### src/rtl/uart_param_core.sv
// Full-duplex UART with configurable frame (data bits, parity, stop bits), oversampled
// receiver with synchroniser, glitch rejection, 3-sample majority vote and break handling.
module uart_param_core #(
  parameter int DATA_BITS  = 8,
  parameter int PARITY     = 0,
  parameter int STOP_BITS  = 1,
  parameter int OVERSAMPLE = 16,
  parameter int DIV_W      = 16
) (
  input  logic                 clk,
  input  logic                 reset,
  input  logic [DIV_W-1:0]     baud_div,
  input  logic                 tx_start,
  input  logic [DATA_BITS-1:0] tx_data,
  output logic                 tx,
  output logic                 tx_busy,
  output logic                 tx_done,
  input  logic                 rx,
  output logic [DATA_BITS-1:0] rx_data,
  output logic                 rx_valid,
  output logic                 rx_parity_err,
  output logic                 rx_frame_err,
  output logic                 rx_busy
);

  localparam int OS_W  = $clog2(OVERSAMPLE);
  localparam int BIT_W = 4;
  localparam logic [OS_W-1:0]  TICK_LAST = OS_W'(OVERSAMPLE - 1);
  localparam logic [OS_W-1:0]  TICK_S0   = OS_W'(OVERSAMPLE / 2 - 1);
  localparam logic [OS_W-1:0]  TICK_S1   = OS_W'(OVERSAMPLE / 2);
  localparam logic [OS_W-1:0]  TICK_S2   = OS_W'(OVERSAMPLE / 2 + 1);
  localparam logic [BIT_W-1:0] DATA_LAST = BIT_W'(DATA_BITS - 1);
  localparam logic [BIT_W-1:0] STOP_LAST = BIT_W'(STOP_BITS - 1);
  localparam logic             PAR_ODD   = (PARITY == 1);

  typedef enum logic [2:0] {S_IDLE, S_START, S_DATA, S_PARITY, S_STOP, S_BREAK} state_t;

  state_t               tx_state_reg;
  logic [DIV_W-1:0]     tx_div_reg;
  logic [DIV_W-1:0]     tx_pre_reg;
  logic [OS_W-1:0]      tx_tick_reg;
  logic [BIT_W-1:0]     tx_bit_reg;
  logic [DATA_BITS-1:0] tx_shift_reg;
  logic                 tx_par_reg;
  logic                 tx_bit_end;

  assign tx_bit_end = (tx_pre_reg == tx_div_reg) && (tx_tick_reg == TICK_LAST);

  always_ff @(posedge clk or negedge reset) begin
    if (!reset) begin
      tx_state_reg <= S_IDLE;
      tx_div_reg   <= '0;
      tx_pre_reg   <= '0;
      tx_tick_reg  <= '0;
      tx_bit_reg   <= '0;
      tx_shift_reg <= '0;
      tx_par_reg   <= 1'b0;
      tx           <= 1'b1;
      tx_busy      <= 1'b0;
      tx_done      <= 1'b0;
    end else begin
      tx_done <= 1'b0;
      if (tx_state_reg == S_IDLE) begin
        tx <= 1'b1;
        if (tx_start) begin
          tx_state_reg <= S_START;
          tx_busy      <= 1'b1;
          tx           <= 1'b0;
          tx_shift_reg <= tx_data;
          tx_par_reg   <= (^tx_data) ^ PAR_ODD;
          tx_div_reg   <= baud_div;
          tx_pre_reg   <= '0;
          tx_tick_reg  <= '0;
          tx_bit_reg   <= '0;
        end
      end else begin
        if (tx_pre_reg == tx_div_reg) begin
          tx_pre_reg  <= '0;
          tx_tick_reg <= (tx_tick_reg == TICK_LAST) ? '0 : tx_tick_reg + 1'b1;
        end else begin
          tx_pre_reg <= tx_pre_reg + 1'b1;
        end
        if (tx_bit_end) begin
          case (tx_state_reg)
            S_START: begin
              tx_state_reg <= S_DATA;
              tx           <= tx_shift_reg[0];
            end
            S_DATA: begin
              if (tx_bit_reg == DATA_LAST) begin
                tx_bit_reg <= '0;
                if (PARITY != 0) begin
                  tx_state_reg <= S_PARITY;
                  tx           <= tx_par_reg;
                end else begin
                  tx_state_reg <= S_STOP;
                  tx           <= 1'b1;
                end
              end else begin
                // next bit is presented from bit 1 before the shift lands
                tx_bit_reg   <= tx_bit_reg + 1'b1;
                tx           <= tx_shift_reg[1];
                tx_shift_reg <= tx_shift_reg >> 1;
              end
            end
            S_PARITY: begin
              tx_state_reg <= S_STOP;
              tx           <= 1'b1;
            end
            S_STOP: begin
              if (tx_bit_reg == STOP_LAST) begin
                tx_state_reg <= S_IDLE;
                tx_busy      <= 1'b0;
                tx_done      <= 1'b1;
              end else begin
                tx_bit_reg <= tx_bit_reg + 1'b1;
              end
            end
            default: tx_state_reg <= S_IDLE;
          endcase
        end
      end
    end
  end

  state_t               rx_state_reg;
  logic [1:0]           rx_sync_reg;
  logic [DIV_W-1:0]     rx_div_reg;
  logic [DIV_W-1:0]     rx_pre_reg;
  logic [OS_W-1:0]      rx_tick_reg;
  logic [BIT_W-1:0]     rx_bit_reg;
  logic [DATA_BITS-1:0] rx_shift_reg;
  logic                 rx_s0_reg;
  logic                 rx_s1_reg;
  logic                 rx_perr_reg;
  logic                 rx_s;
  logic                 rx_sample;
  logic                 rx_vote;
  logic                 rx_vote_done;
  logic                 rx_bit_end;

  assign rx_s         = rx_sync_reg[1];
  // samples are taken on the first clock of a tick so timing stays exact for any divisor
  assign rx_sample    = (rx_pre_reg == '0);
  assign rx_vote      = (rx_s0_reg & rx_s1_reg) | (rx_s0_reg & rx_s) | (rx_s1_reg & rx_s);
  assign rx_vote_done = rx_sample && (rx_tick_reg == TICK_S2);
  assign rx_bit_end   = (rx_pre_reg == rx_div_reg) && (rx_tick_reg == TICK_LAST);

  always_ff @(posedge clk or negedge reset) begin
    if (!reset) begin
      rx_sync_reg   <= 2'b11;
      rx_state_reg  <= S_IDLE;
      rx_div_reg    <= '0;
      rx_pre_reg    <= '0;
      rx_tick_reg   <= '0;
      rx_bit_reg    <= '0;
      rx_shift_reg  <= '0;
      rx_s0_reg     <= 1'b1;
      rx_s1_reg     <= 1'b1;
      rx_perr_reg   <= 1'b0;
      rx_data       <= '0;
      rx_valid      <= 1'b0;
      rx_parity_err <= 1'b0;
      rx_frame_err  <= 1'b0;
      rx_busy       <= 1'b0;
    end else begin
      rx_sync_reg   <= {rx_sync_reg[0], rx};
      rx_valid      <= 1'b0;
      rx_parity_err <= 1'b0;
      rx_frame_err  <= 1'b0;
      case (rx_state_reg)
        S_IDLE: begin
          if (!rx_s) begin
            rx_state_reg <= S_START;
            rx_busy      <= 1'b1;
            rx_div_reg   <= baud_div;
            rx_pre_reg   <= '0;
            rx_tick_reg  <= '0;
            rx_bit_reg   <= '0;
            rx_perr_reg  <= 1'b0;
          end
        end
        S_BREAK: begin
          if (rx_s) begin
            rx_state_reg <= S_IDLE;
            rx_busy      <= 1'b0;
          end
        end
        default: begin
          if (rx_pre_reg == rx_div_reg) begin
            rx_pre_reg  <= '0;
            rx_tick_reg <= (rx_tick_reg == TICK_LAST) ? '0 : rx_tick_reg + 1'b1;
          end else begin
            rx_pre_reg <= rx_pre_reg + 1'b1;
          end
          if (rx_sample && rx_tick_reg == TICK_S0) rx_s0_reg <= rx_s;
          if (rx_sample && rx_tick_reg == TICK_S1) rx_s1_reg <= rx_s;
          case (rx_state_reg)
            S_START: begin
              if (rx_sample && rx_tick_reg == TICK_S1 && rx_s) begin
                rx_state_reg <= S_IDLE;
                rx_busy      <= 1'b0;
              end else if (rx_bit_end) begin
                rx_state_reg <= S_DATA;
              end
            end
            S_DATA: begin
              if (rx_vote_done) rx_shift_reg <= {rx_vote, rx_shift_reg[DATA_BITS-1:1]};
              if (rx_bit_end) begin
                if (rx_bit_reg == DATA_LAST) begin
                  rx_bit_reg   <= '0;
                  rx_state_reg <= (PARITY != 0) ? S_PARITY : S_STOP;
                end else begin
                  rx_bit_reg <= rx_bit_reg + 1'b1;
                end
              end
            end
            S_PARITY: begin
              if (rx_vote_done) rx_perr_reg <= (^rx_shift_reg) ^ rx_vote ^ PAR_ODD;
              if (rx_bit_end) rx_state_reg <= S_STOP;
            end
            default: begin
              // report as soon as the first stop bit is voted so back-to-back frames fit
              if (rx_vote_done) begin
                rx_valid      <= 1'b1;
                rx_data       <= rx_shift_reg;
                rx_parity_err <= rx_perr_reg;
                rx_frame_err  <= ~rx_vote;
                if (rx_vote) begin
                  rx_state_reg <= S_IDLE;
                  rx_busy      <= 1'b0;
                end else begin
                  rx_state_reg <= S_BREAK;
                end
              end
            end
          endcase
        end
      endcase
    end
  end

endmodule

### config.mk
export PLATFORM = ihp-sg13g2
export DESIGN_NAME = uart_param_core
export DESIGN_NICKNAME = d
export VERILOG_FILES = /design/src/rtl/uart_param_core.sv
export SDC_FILE = /design/constraint.sdc
export NUM_CORES = 1
export LEC_CHECK = 0
export CAP_MARGIN = 20
export CORE_MARGIN = 35
export CORE_UTILIZATION = 45
export CTS_BUF_LIST = sg13g2_buf_8
export CTS_CLUSTER_DIAMETER = 80
export DETAILED_ROUTE_END_ITERATION = 10
export DONT_BUFFER_PORTS = 1
export GPL_ROUTABILITY_DRIVEN = 0
export PLACE_DENSITY = 0.68
export SETUP_SLACK_MARGIN = 0.5
export SLEW_MARGIN = 20
export SYNTH_ARGS = -nofsm -noshare
export SYNTH_HDL_FRONTEND = slang
export SYNTH_SLANG_ARGS = --single-unit
### constraint.sdc
create_clock -name clk -period 1.5 [get_ports clk]
set_clock_uncertainty 0.2 [all_clocks]
set_input_delay 0.3 -clock clk [delete_from_list [all_inputs] [get_ports clk]]
set_output_delay 0.3 -clock clk [all_outputs]
set_load 0.02 [all_outputs]
# After elaboration in Yosys (flattened, before gate mapping)

Cells that the tools add are included.

Flip-flop bits (word level): 122
Input port bits: 28
Word-level logic and storage cells: 197

Add/subtract/negate cells: 6
Eq/ne operators: 30
Mux-type cells: 79
Bitwise logic cells: 11
Reductions and logical operators: 47

Operators with widths:

| kind                  | number |
|---|---|
| $mux 16               | 5 |
| $mux 4                | 14 |
| $mux 3                | 14 |
| $mux 8                | 5 |
| $add 16x1->16 const B | 2 |
| $eq 16x16->1          | 2 |
| $pmux 16 s2           | 1 |
| $mux 1                | 30 |
| $pmux 4 s2            | 3 |
| $reduce_and 4->1      | 6 |
| $reduce_bool 2->1     | 10 |
| $add 4x1->4 const B   | 4 |
| $eq 4x4->1 const B    | 4 |
| $logic_not 16->1      | 1 |
| $ne 4x2->1 const B    | 4 |
| $reduce_and 2->1      | 7 |
| $eq 3x2->1 const B    | 4 |
| $eq 4x3->1 const B    | 3 |
| $pmux 3 s4            | 1 |
| $reduce_bool 4->1     | 3 |
| $ne 3x3->1 const B    | 3 |
| $pmux 3 s3            | 1 |
| $reduce_and 3->1      | 3 |
| $ne 2x2->1 const B    | 4 |
| other kinds (21)      | 39 |

# Longest topological paths before layout

Gate-level depths: netlist of the first run.

Word-level depth: 7
Gate-level depth with buffers: 10
Depth with buffers taken out: 6

# Least setup slack after synthesis of the first run

Ideal clock, no wire load.

Kind: reg2reg
Start: register rx_pre_reg[8]
End: register rx_bit_reg[1]
Library setup time: 0.119 ns
Arrival: 1.252 ns
Setup slack: -0.071 ns
Cell stages (with the launch flop): 9
Buffers on the path: 2
Path through: dfrbpq_1 buf_8 xnor2_1 nand4_1 nor4_2 nand4_1 buf_4 mux2_1 a21o_1

Word-level cells in the longest chain between the ends: 4

Ends and longest elaborated chain:

| what                               | line | RTL |
|---|---|---|
| start: declaration                 | 129  | `logic [DIV_W-1:0] rx_pre_reg;` |
| start signal: assignment           | 194  | `rx_pre_reg <= rx_pre_reg + 1'b1;` |
| $eq 16x16->1                       | 147  | `assign rx_bit_end = (rx_pre_reg == rx_div_reg) && (rx_tick_reg == TICK_LAST);` |
| $logic_and 1x1->1                  | 147  |  |
| $reduce_bool 2->1 (no source line) | -    |  |
| $reduce_and 4->1 (no source line)  | -    |  |
| end signal: assignment             | 214  | `rx_bit_reg <= rx_bit_reg + 1'b1;` |
| end: declaration                   | 131  | `logic [BIT_W-1:0] rx_bit_reg;` |

Every way passes these cells.
A chain may end at the register's enable or synchronous reset.

# Worst setup path in the final report of the first run

Start: register rx_pre_reg[13]
End: register rx_bit_reg[1]

The elaborated chain is that of the path after synthesis.

==> results of run 1 <==
-- power by group through the flow --
stage | clock (W) | sequential [W] | combinational (W)
floorplan | 0 | 0.00476 | 0.000453
global placement | 0 | 0.00478 | 0.000603
detailed placement | 0 | 0.00479 | 0.000617
CTS | 0.00357 | 0.00477 | 0.000727
global route | 0.00376 | 0.00480 | 0.000827
finish | 0.00354 | 0.00478 | 0.000760
-- cell usage in the layout, fill, tap and decap left out, types with 5 or more instances in the layout --
cell | synthesis | layout
dlygate4sd3_1 | 0 | 26
and2_1 | 9 | 7
a21oi_1 | 24 | 16
nand4_1 | 21 | 21
nor4_2 | 2 | 8
nand2b_1 | 12 | 12
and4_1 | 6 | 5
or4_1 | 6 | 6
nand2_2 | 2 | 13
o21ai_1 | 37 | 37
xnor2_1 | 49 | 49
a21o_1 | 9 | 9
dfrbpq_2 | 0 | 43
nor2b_1 | 6 | 6
nand3_1 | 23 | 23
buf_1 | 22 | 125
nor3_2 | 0 | 12
nor2_2 | 1 | 25
nor3_1 | 19 | 7
xor2_1 | 14 | 14
buf_2 | 18 | 33
a21oi_2 | 2 | 10
buf_8 | 2 | 69
nor2_1 | 53 | 29
nand2_1 | 37 | 26
inv_1 | 33 | 37
dfrbpq_1 | 122 | 79
a221oi_1 | 10 | 10
mux2_1 | 53 | 53
-- final cells by class --
class | count | area [sq um]
flip-flops and latches | 122 | 6050
repair buffers | 209 | 2240
clock buffers | 49 | 1160
clock inverters | 6 | 32.7
inverters | 33 | 187
multi-input cells | 421 | 5100
fillers | 1199 | 9850
-- per-stage QoR --
step | power [W] | hold WS [ns] | area, sq um | utilization [%]
2_1_floorplan | 0.00521 | -0.0164 | 11800 | -
3_3_place_gp | 0.00539 | -0.0138 | 12200 | 49.5
3_5_place_dp | 0.00540 | -0.0124 | 12200 | 49.5
4_1_cts | 0.00907 | -0.0151 | 14400 | 58.3
5_1_grt | 0.00939 | -0.0402 | 14800 | 60.0
6_report | 0.00908 | -0.0824 | 14800 | 60.0
-- timing repair --
action / 4_1_cts / 5_1_grt
setup buffers: 36 / 18
setup endpoints to repair: 135 / 135
pin swaps: 39 / 38
resized for setup: 79 / 56
hold endpoints to repair: 60 / 23
cloned: 0 / 0
-- worst paths after layout --
| kind | start | slack [ns] | depth (start not counted) | to |
|---|---|---|---|---|
| worst max-delay path | rx_pre_reg[13]$_DFFE_PN0P_ | -0.07 | 9 | rx_bit_reg[1]$_DFFE_PN0P_ |
| worst min-delay path | reset | -0.08 | 0 | tx_pre_reg[11]$_DFFE_PN0P_ |
| worst max register to register | rx_pre_reg[13]$_DFFE_PN0P_ | -0.07 | 9 | rx_bit_reg[1]$_DFFE_PN0P_ |
| worst min register to register | rx_bit_reg[3]$_DFFE_PN0P_ | 0.06 | 2 | rx_bit_reg[3]$_DFFE_PN0P_ |
| max in group asynchronous | reset | 1.09 | 0 | rx_data[7]$_DFFE_PN0P_ |
| min in group clk | rx_bit_reg[3]$_DFFE_PN0P_ | 0.06 | 2 | rx_bit_reg[3]$_DFFE_PN0P_ |
-- critical path, stage by stage, from the launching register on --
cell	delay [ns]
dfrbpq_2	0.20
buf_8	0.08
xnor2_1	0.08
nand4_1	0.15
nor4_2	0.16
buf_2	0.13
nand4_1	0.10
buf_4	0.11
mux2_1	0.13
a21o_1	0.10
-- layer usage --
metal,track usage [%],vias to the layer above
Metal5,0,-
Metal4,0.0746,4
Metal3,8.92,148
Metal2,14.0,2310
Metal1,-,2671
-- cell families (layout without fill, tap and decap cells) --
family                    count (synthesis)  after routing  share of synthesized area [%]
and+or+nand+nor                         220            220                           17.8
xor gates and xnor gates                 63             63                           8.04
muxes                                    53             53                           8.46
DFF                                     122            122                           52.6
AOI/OAI and AO/OA                        85             85                           7.69
buffers and inverters                    80            297                           5.47
==> impl_results.md, run 1 <==
- PortBufs: 0
- Min cycle time layout: 1.57 ns
- Metal4 routed WL: 761 um
- RSZ-0062 raised after global routing: yes
- Failing checks: hold timing, fanout limit, setup timing
- Critical path fanouts, max: 5
- Worst EP arrival: ~1.6 ns
- Drt initial violations: ~270
- Post-Synthesis Cells: between 600 and 700
- H-tree depth: 5
- HP Class: in -> async
- Part of the cycle the worst path needs: 105%
- Power per standard cell area: 615 mW/mm^2
- Syn avg cell area: roughly 18 sq um
- Skew-Pair Late Insertion Delay: approximately 0.31 ns
- Critical Path Source Type: register
- Worst Path Required: 1.49 ns
- Final hold violations: around 120
- Internal Power: roughly 0.0075 W
- IR drop worst, VDD: roughly 9400 uV
- Max_slew headroom: roughly 90%
- Final setup vio count: 45
- Share of the synthesized area in the top cell type: 52.6%
- Count leader, synth: dfrbpq_1
- Net Sw Power: about 0.0016 W
- Most frequent cells after synthesis: 122 x dfrbpq_1, 53 x mux2_1, 53 x nor2_1, 49 x xnor2_1
- Run status: finished with violations
- DP Worst Slack: -0.116 ns
- I/O Pins: 43
- Routed WL per cell: 26.6 um
- Final non-filler cell total: 840
- Netlist cell types: 33
- Worst-Margin Slew: between 0.2 and 0.3 ns
- Hold WS: -0.0824 ns
- Nets: roughly 860
- Metal2 WL: approximately 12000 um
- Largest net degree at the start of global routing: 123
- Comb pwr share: 8.4%
- Dominant synthesized flop cell: dfrbpq_1
- Post-synthesis net count: around 650
- Kind of critical path: reg -> reg
- LEAKAGE: 739 nW
- Seq/Total Area, Yosys: ~53%
- TAP cells: 0
- Vias in the first global route: 5209
- Core area: roughly 0.025 sq mm
- Via Count: slightly above 5000
- Hpwl dp: around 15000 um
- Wire length on Metal3: 9540 um
- First-pass GRT wire length: 34300 um
- Final ANT Viol Nets: 0
- Ys Warns: 1
- Clk buf depth: 3
- Die X: approximately 230 um
- Share of cells above drive strength 1: 27.0%
- Initial antenna violation count: 0
- Post-Syn Area: 0.0114 sq mm
- Remaining Overflow, GRT: 0
- Hold Buf Count CTS: 26
- DRC: 0
- Total CTS buffers: a little under 50
- CTS sink count: 122
- Placed cell count: ~710
- CTS tree: built
- Tot GR Track Use: about 5.6%
- Clk root buf: buf_8
- Synth top area cells: dfrbpq_1 53%, mux2_1 8.5%, xnor2_1 6.3%
- N_diodes: 0
- Clk slew on worst S/H paths: 0.02 ns
- Die height: approximately 230 um
- Switching Fraction: approximately 18%
- CP Capture Type: register
- Fmax: 637 MHz
- Drt total wl: 22400 um
- Yosys top cell by area: dfrbpq_1
- Die area: 0.0524 sq mm
- Max-fanout violation count: 1
- Fin. max-slew vios: 0
- Drt pass-1 iters: 4
- Setup TNS Final: -1.29 ns
- Synthesized flop and latch total: around 120
- Max Used Layer: Metal5
- Worst setup margin: -0.0695 ns
- Detailed-route vias per instance: 6.11
- # rows: between 40 and 50
- Sequential share of power: 52.6%
- Area Overhead vs Synth: 29.9%
- Max capacitance violation total: 0
- Clock power frac: 39.0%
- Initial core utilization: between 40% and 50%
(Power assumes the default switching activity.)
==> run 2: changes to the inputs <==
ABC_AREA = 1   (was default)
==> impl_results.md, run 2 <==
- Skew-Pair Late Insertion Delay: just over 0.3 ns
- Post-Syn Area: about 0.011 sq mm
- I/O Pins: 43
- Detailed-route vias per instance: just under 6
- Drt initial violations: around 300
- Share of cells above drive strength 1: around a third
- Share of the synthesized area in the top cell type: a little over half
- Largest net degree at the start of global routing: between 100 and 150
- Die area: 0.0515 sq mm
- Largest stage delay, worst path: 0.19 ns
- Routed WL per cell: roughly 24 um
- Drt total wl: 23700 um
- FF-to-FF Start: tx_pre_reg[2]$_DFFE_PN0P_
- Max_slew headroom: around nine tenths
- Die X: roughly 230 um
- Power per standard cell area: 828 mW/mm^2
- Vias in the first global route: 5709
- Synthesized flop and latch total: about 120
- Fmax: 607 MHz
- Via Count: approximately 5600
- Critical Path Source Type: register
- PortBufs: 0
- Part of the cycle the worst path needs: 110%
- Fin. max-slew vios: 0
- CP Capture Type: register
- Worst EP arrival: 1.62 ns
- Max-fanout violation count: 1
- IR drop worst, VDD: ~22000 uV
- Initial antenna violation count: 0
- Clk buf depth: 3
- Yosys top cell by area: dfrbpq_1
- TAP cells: 0
- Run status: finished with violations
- Most frequent cells after synthesis: 123 x nand2_1, 122 x dfrbpq_1, 87 x inv_1, 62 x nor2_1, 58 x o21ai_1
- Final non-filler cell total: about 980
- Nets: around 1000
- Final hold violations: about 110
- Hpwl dp: roughly 15000 um
- Initial core utilization: 46.9%
- LEAKAGE: between 600 and 700 nW
- Min cycle time layout: ~1.6 ns
- Critical-path cell list: inv_4, buf_1, buf_1, a221oi_1, nand4_1, nor2_2, nand2_2, nand2_2, buf_8, nand3_1, nand2_1, nand2_1
- Worst-Margin Slew: 0.275 ns
- DRC: 0
- Syn avg cell area: 15.7 sq um
- Hold WS: -0.0874 ns
- Max capacitance violation total: 0
- Worst Reg-to-Reg Cells: 12
- Slowest cell on crit path: dfrbpq_2
- Post-Synthesis Cells: between 700 and 800
- CTS tree: built
- Drt pass-1 iters: 5
- Crit. Startpoint: tx_pre_reg[2]$_DFFE_PN0P_
- Seq/Total Area, Yosys: ~54%
- Kind of critical path: reg -> reg
- Final ANT Viol Nets: 0
- HP Class: in -> async
- Netlist cell types: 30
- FF-to-FF End: tx_busy$_DFFE_PN0P_
- Area Overhead vs Synth: 41.6%
- Clk slew on worst S/H paths: 0.02 ns
- Ys Warns: 1
- RSZ-0062 raised after global routing: yes
- H-tree depth: 5
- N_diodes: 0
- Count leader, synth: nand2_1
- Commonest non-fill, non-tap cells in the layout: 138 x buf_1, 90 x dfrbpq_1, 82 x inv_1, 81 x buf_8, 70 x nand2_1
- Worst Path Required: ~1.5 ns
- Synth top area cells: dfrbpq_1 54%, nand2_1 8.1%, o21ai_1 4.7%
- Failing checks: hold timing, fanout limit, setup timing
- CTS sink count: approximately 120
- Worst setup margin: -0.147 ns
- Most common cell after layout, fill and taps aside: buf_1
- Final Power: 0.0130 W
- Final setup vio count: between 60 and 70
- Remaining Overflow, GRT: 0
- Tot GR Track Use: 5.89%
- Clk root buf: buf_8
- Core area: between 0.02 and 0.025 sq mm
- Placed cell count: 809
- # rows: 40
- Total CTS buffers: 49
- Dominant synthesized flop cell: dfrbpq_1
- Reg-to-reg slack, setup: -0.15 ns
- Post-synthesis net count: about 730
- Die height: about 230 um
- First-pass GRT wire length: 35900 um
- Layout fillers: 1094
- Critical path fanouts, max: 8
[run 2: changes by cell type after synthesis, moves of 9 or more]
cell,previous run,this run
buf_2,18,7
buf_1,22,11
a21o_1,9,0
nand2_1,37,123
mux2_1,53,11
a21oi_1,24,39
inv_1,33,87
nor3_1,19,31
xnor2_1,49,9
nor2_2,1,11
o21ai_1,37,58
nor2_1,53,62
xor2_1,14,28
[run 2: metrics by stage]
| step | setup slack [ns] | instance area, sq um | setup TNS (ns) | util [%] |
|---|---|---|---|---|
| finish | -0.147 | 15700 | -4.33 | 66.3 |
| CTS | -0.104 | 15100 | -2.05 | 63.8 |
| global route | -0.226 | 15700 | -11.81 | 66.3 |
| global placement | -0.0984 | 12200 | -2.12 | 51.5 |
| detailed placement | -0.139 | 12200 | -3.68 | 51.5 |
| floorplan | 0.0529 | 11600 | 0 | - |
[run 2: final cells by class]
class,count,area (sq um),share of cell area (%)
multi-input combinational,467,4940,31.5
timing repair buffer,235,2910,18.5
inverter,94,608,3.87
clock buffer,49,1160,7.36
clock inverter,9,49.0,0.312
sequential,122,6030,38.4
[run 2: worst max-delay path, delay by kind of cell (launching register included)]
family | cells | cell delay [ns]
flops | 1 | 0.19
simple gates | 7 | 0.74
buf+inv | 4 | 0.26
compound gates | 1 | 0.13
[run 2: worst max path at each step]
stage | end | slack (ns) | depth (start not counted)
floorplan | rx_pre_reg[14]$_DFFE_PN0P_ | 0.05 | 10
CTS | tx_pre_reg[14]$_DFFE_PN0P_ | -0.10 | 14
detailed placement | tx_busy$_DFFE_PN0P_ | -0.14 | 10
global route | tx_busy$_DFFE_PN0P_ | -0.23 | 12
global placement | tx_bit_reg[3]$_DFFE_PN0P_ | -0.1 | 9
finish | tx_busy$_DFFE_PN0P_ | -0.15 | 12
[run 2: metal layers]
layer   vias up  wire length [um]  GRT usage [%]
Metal1     2939                 -              -
Metal2     2553             13200           15.2
Metal4        0               892         0.0500
Metal5        -                 0              0
Metal3      138              9650           8.90
[run 2: cell families (layout without fill, tap and decap cells)]
group           after synthesis  count (layout)  synth area share [%]
simple gates                318             318                  24.2
flops                       122             122                  53.9
buf+inv                     117             387                  6.82
compound gates              101             101                  8.39
xor+xnor                     37              37                  4.84
mux                          11              11                  1.80
[run 2: repair_timing]
item / in CTS / in global routing
gates resized for setup: 142 / 80
endpoints found under the hold margin: 39 / 0
setup buffers: 67 / 18
hold buffers: 24 / 0
endpoints found under the setup margin: 135 / 135
pin swaps: 47 / 40
gates cloned: 0 / 0
[run 2: report_power, final]
part | total [W] | internal [W] | switching, W
registers | 0.00600 | 0.00558 | 0.000427
clock network | 0.00357 | 0.00240 | 0.00117
logic | 0.00342 | 0.00176 | 0.00166
total | 0.0130 | 0.00974 | 0.00325
==> run 3: changes to the inputs <==
PLACE_DENSITY = 0.66   (was 0.68)
clock period = 2.1 ns   (was 1.5 ns; I/O delays follow)
==> impl_results.md, run 3 (same netlist as run 2, synthesis figures left out) <==
- HP Class: reg -> reg
- Clk buf depth: 3
- Crit. Startpoint: tx_pre_reg[1]$_DFFE_PN0P_
- Worst-Margin Slew: 0.264 ns
- Worst Reg-to-Reg Cells: 18
- Min cycle time layout: ~1.7 ns
- Most Crowded Layer GR: Metal2
- Failing checks: fanout limit
- Kind of critical path: reg -> reg
- TAP cells: 0
- Clk root buf: buf_8
- Commonest non-fill, non-tap cells in the layout: 105 x nand2_1, 102 x dfrbpq_1, 99 x buf_1, 84 x inv_1, 58 x o21ai_1
- Nets: ~890
- Initial core utilization: about 47%
- H-tree depth: 5
- Via Count: 5358
- Hpwl dp: approximately 14000 um
- Drt total wl: roughly 22000 um
- Drt initial violations: approximately 300
- Total CTS buffers: between 40 and 50
- First-pass GRT wire length: 32500 um
- PortBufs: 0
- Core area: approximately 0.024 sq mm
- Utilization after layout: 57.0%
- IR drop worst, VDD: ~15000 uV
- CTS sink count: ~120
- Fmax: 589 MHz
- LEAKAGE: 726 nW
- Final hold violations: 0
- CTS tree: built
- Detailed-route vias per instance: 6.19
- Metal4 Resource Use GR: 0%
- Initial antenna violation count: 0
- Clk slew on worst S/H paths: 0.02 ns
- Area Overhead vs Synth: 21.7%
- Drt pass-1 iters: 4
- FF-to-FF Start: tx_pre_reg[1]$_DFFE_PN0P_
- # rows: 40
- Final setup vio count: 0
- Vias in the first global route: 5080
- Critical path fanouts, max: 2
- Reg-to-reg slack, setup: between 0.4 and 0.5 ns
- Tot GR Track Use: 5.32%
- N_diodes: 0
- Skew-Pair Late Insertion Delay: about 0.3 ns
- Layout fillers: 1254
- Die height: around 230 um
- DRC: 0
- Final non-filler cell total: 865
- Critical Path Source Type: register
- FF-to-FF End: tx_pre_reg[2]$_DFFE_PN0P_
- Part of the cycle the worst path needs: roughly 80%
- CP Capture Type: register
- Hold WS: 0.0188 ns
- I/O Pins: 43
- Critical Path End: tx_pre_reg[2]$_DFFE_PN0P_
- Max-fanout violation count: 1
- Share of cells above drive strength 1: around a fifth
- Max capacitance violation total: 0
- Metal3 Usage GRT: between 7 and 8%
- Largest net degree at the start of global routing: 123
- Run status: finished with violations
- Final ANT Viol Nets: 0
- Die area: between 0.05 and 0.06 sq mm
- Placed cell count: around 700
- Hold path start: rx_sync_reg[0]$_DFF_PN1_
- Die X: 227 um
- Power per standard cell area: roughly 630 mW/mm^2
- Worst Path Required: roughly 2.1 ns
- Routed WL per cell: around 25 um
- Worst EP arrival: 1.66 ns
- Grt Metal2 use: between 10% and 20%
- Fin. max-slew vios: 0
- Most common cell after layout, fill and taps aside: nand2_1
- Max_slew headroom: 89.5%
- RSZ-0062 raised after global routing: yes
- Setup TNS Final: 0 ns
- Remaining Overflow, GRT: 0
## run 3: cell count changes in the layout (fill, tap and decap cells not counted), moves of 13 or more
cell           before  now
nand2_1            70  105
a21oi_2            15    2
nand2_2            62   27
a21oi_1            24   37
buf_8              81   56
nor2_1             28   49
dlygate4sd3_1      24    1
nor2_2             45   24
buf_1             138   99
buf_2              26   13
## run 3: through the flow
step	instance area [sq um]	power, W	worst slack (ns)
6_report	13500	0.00855	0.404
5_1_grt	13500	0.00891	0.322
4_1_cts	12800	0.00831	0.499
3_5_place_dp	11100	0.00564	0.305
3_3_place_gp	11100	0.00558	0.332
2_1_floorplan	11100	0.00530	0.627
## run 3: area by class of cell
type / instances / area (sq um) / area share, %
clock inverter: 6 / 32.7 / 0.242
multi-input combinational: 467 / 4590 / 34.0
clock buffer: 49 / 1160 / 8.57
timing repair buffer: 127 / 1150 / 8.53
inverter: 94 / 552 / 4.09
sequential: 122 / 6010 / 44.6
## run 3: how the worst min path moves through the flow
stage                                  endpoint  slack [ns]  depth (start not counted)
floorplan              rx_sync_reg[1]$_DFF_PN1_       -0.02                          0
global placement       rx_sync_reg[1]$_DFF_PN1_        0.02                          0
detailed placement     rx_sync_reg[1]$_DFF_PN1_        0.01                          0
CTS                  tx_div_reg[13]$_DFFE_PN0P_       0.005                          2
global route        tx_shift_reg[7]$_DFFE_PN0P_       0.005                          2
finish                 rx_sync_reg[1]$_DFF_PN1_        0.02                          0
## run 3: metal layers
metal   wire length [um]  up-vias  part of all wire, %
Metal1                 -     2718                    -
Metal4               903        0                  4.1
Metal3              8710      161                   40
Metal5                 0        -                    0
Metal2             12400     2479                   56
## run 3: power by group
group | switching [W] | total, W | internal [W]
clock | 0.000790 | 0.00250 | 0.00171
combinational | 0.000985 | 0.00175 | 0.000767
sequential | 0.000321 | 0.00430 | 0.00398
## run 3: what timing repair did
item / 4_1_cts / 5_1_grt
pin swaps: 18 / 45
hold endpoints to repair: 1 / 0
endpoints found under the setup margin: 69 / 99
gates resized for setup: 22 / 92
hold buffers: 1 / 0
setup buffers: 52 / 44
## run 3: worst max-delay path, stage by stage (launching register included)
cell,delay (ns)
dfrbpq_2,0.19
nand2_2,0.08
buf_1,0.08
buf_1,0.06
buf_1,0.06
buf_1,0.06
buf_1,0.07
buf_1,0.06
buf_1,0.06
buf_1,0.06
buf_1,0.07
buf_1,0.06
buf_1,0.06
buf_1,0.07
buf_1,0.07
buf_2,0.09
nand2_2,0.03
nand3_1,0.07
o21ai_1,0.04
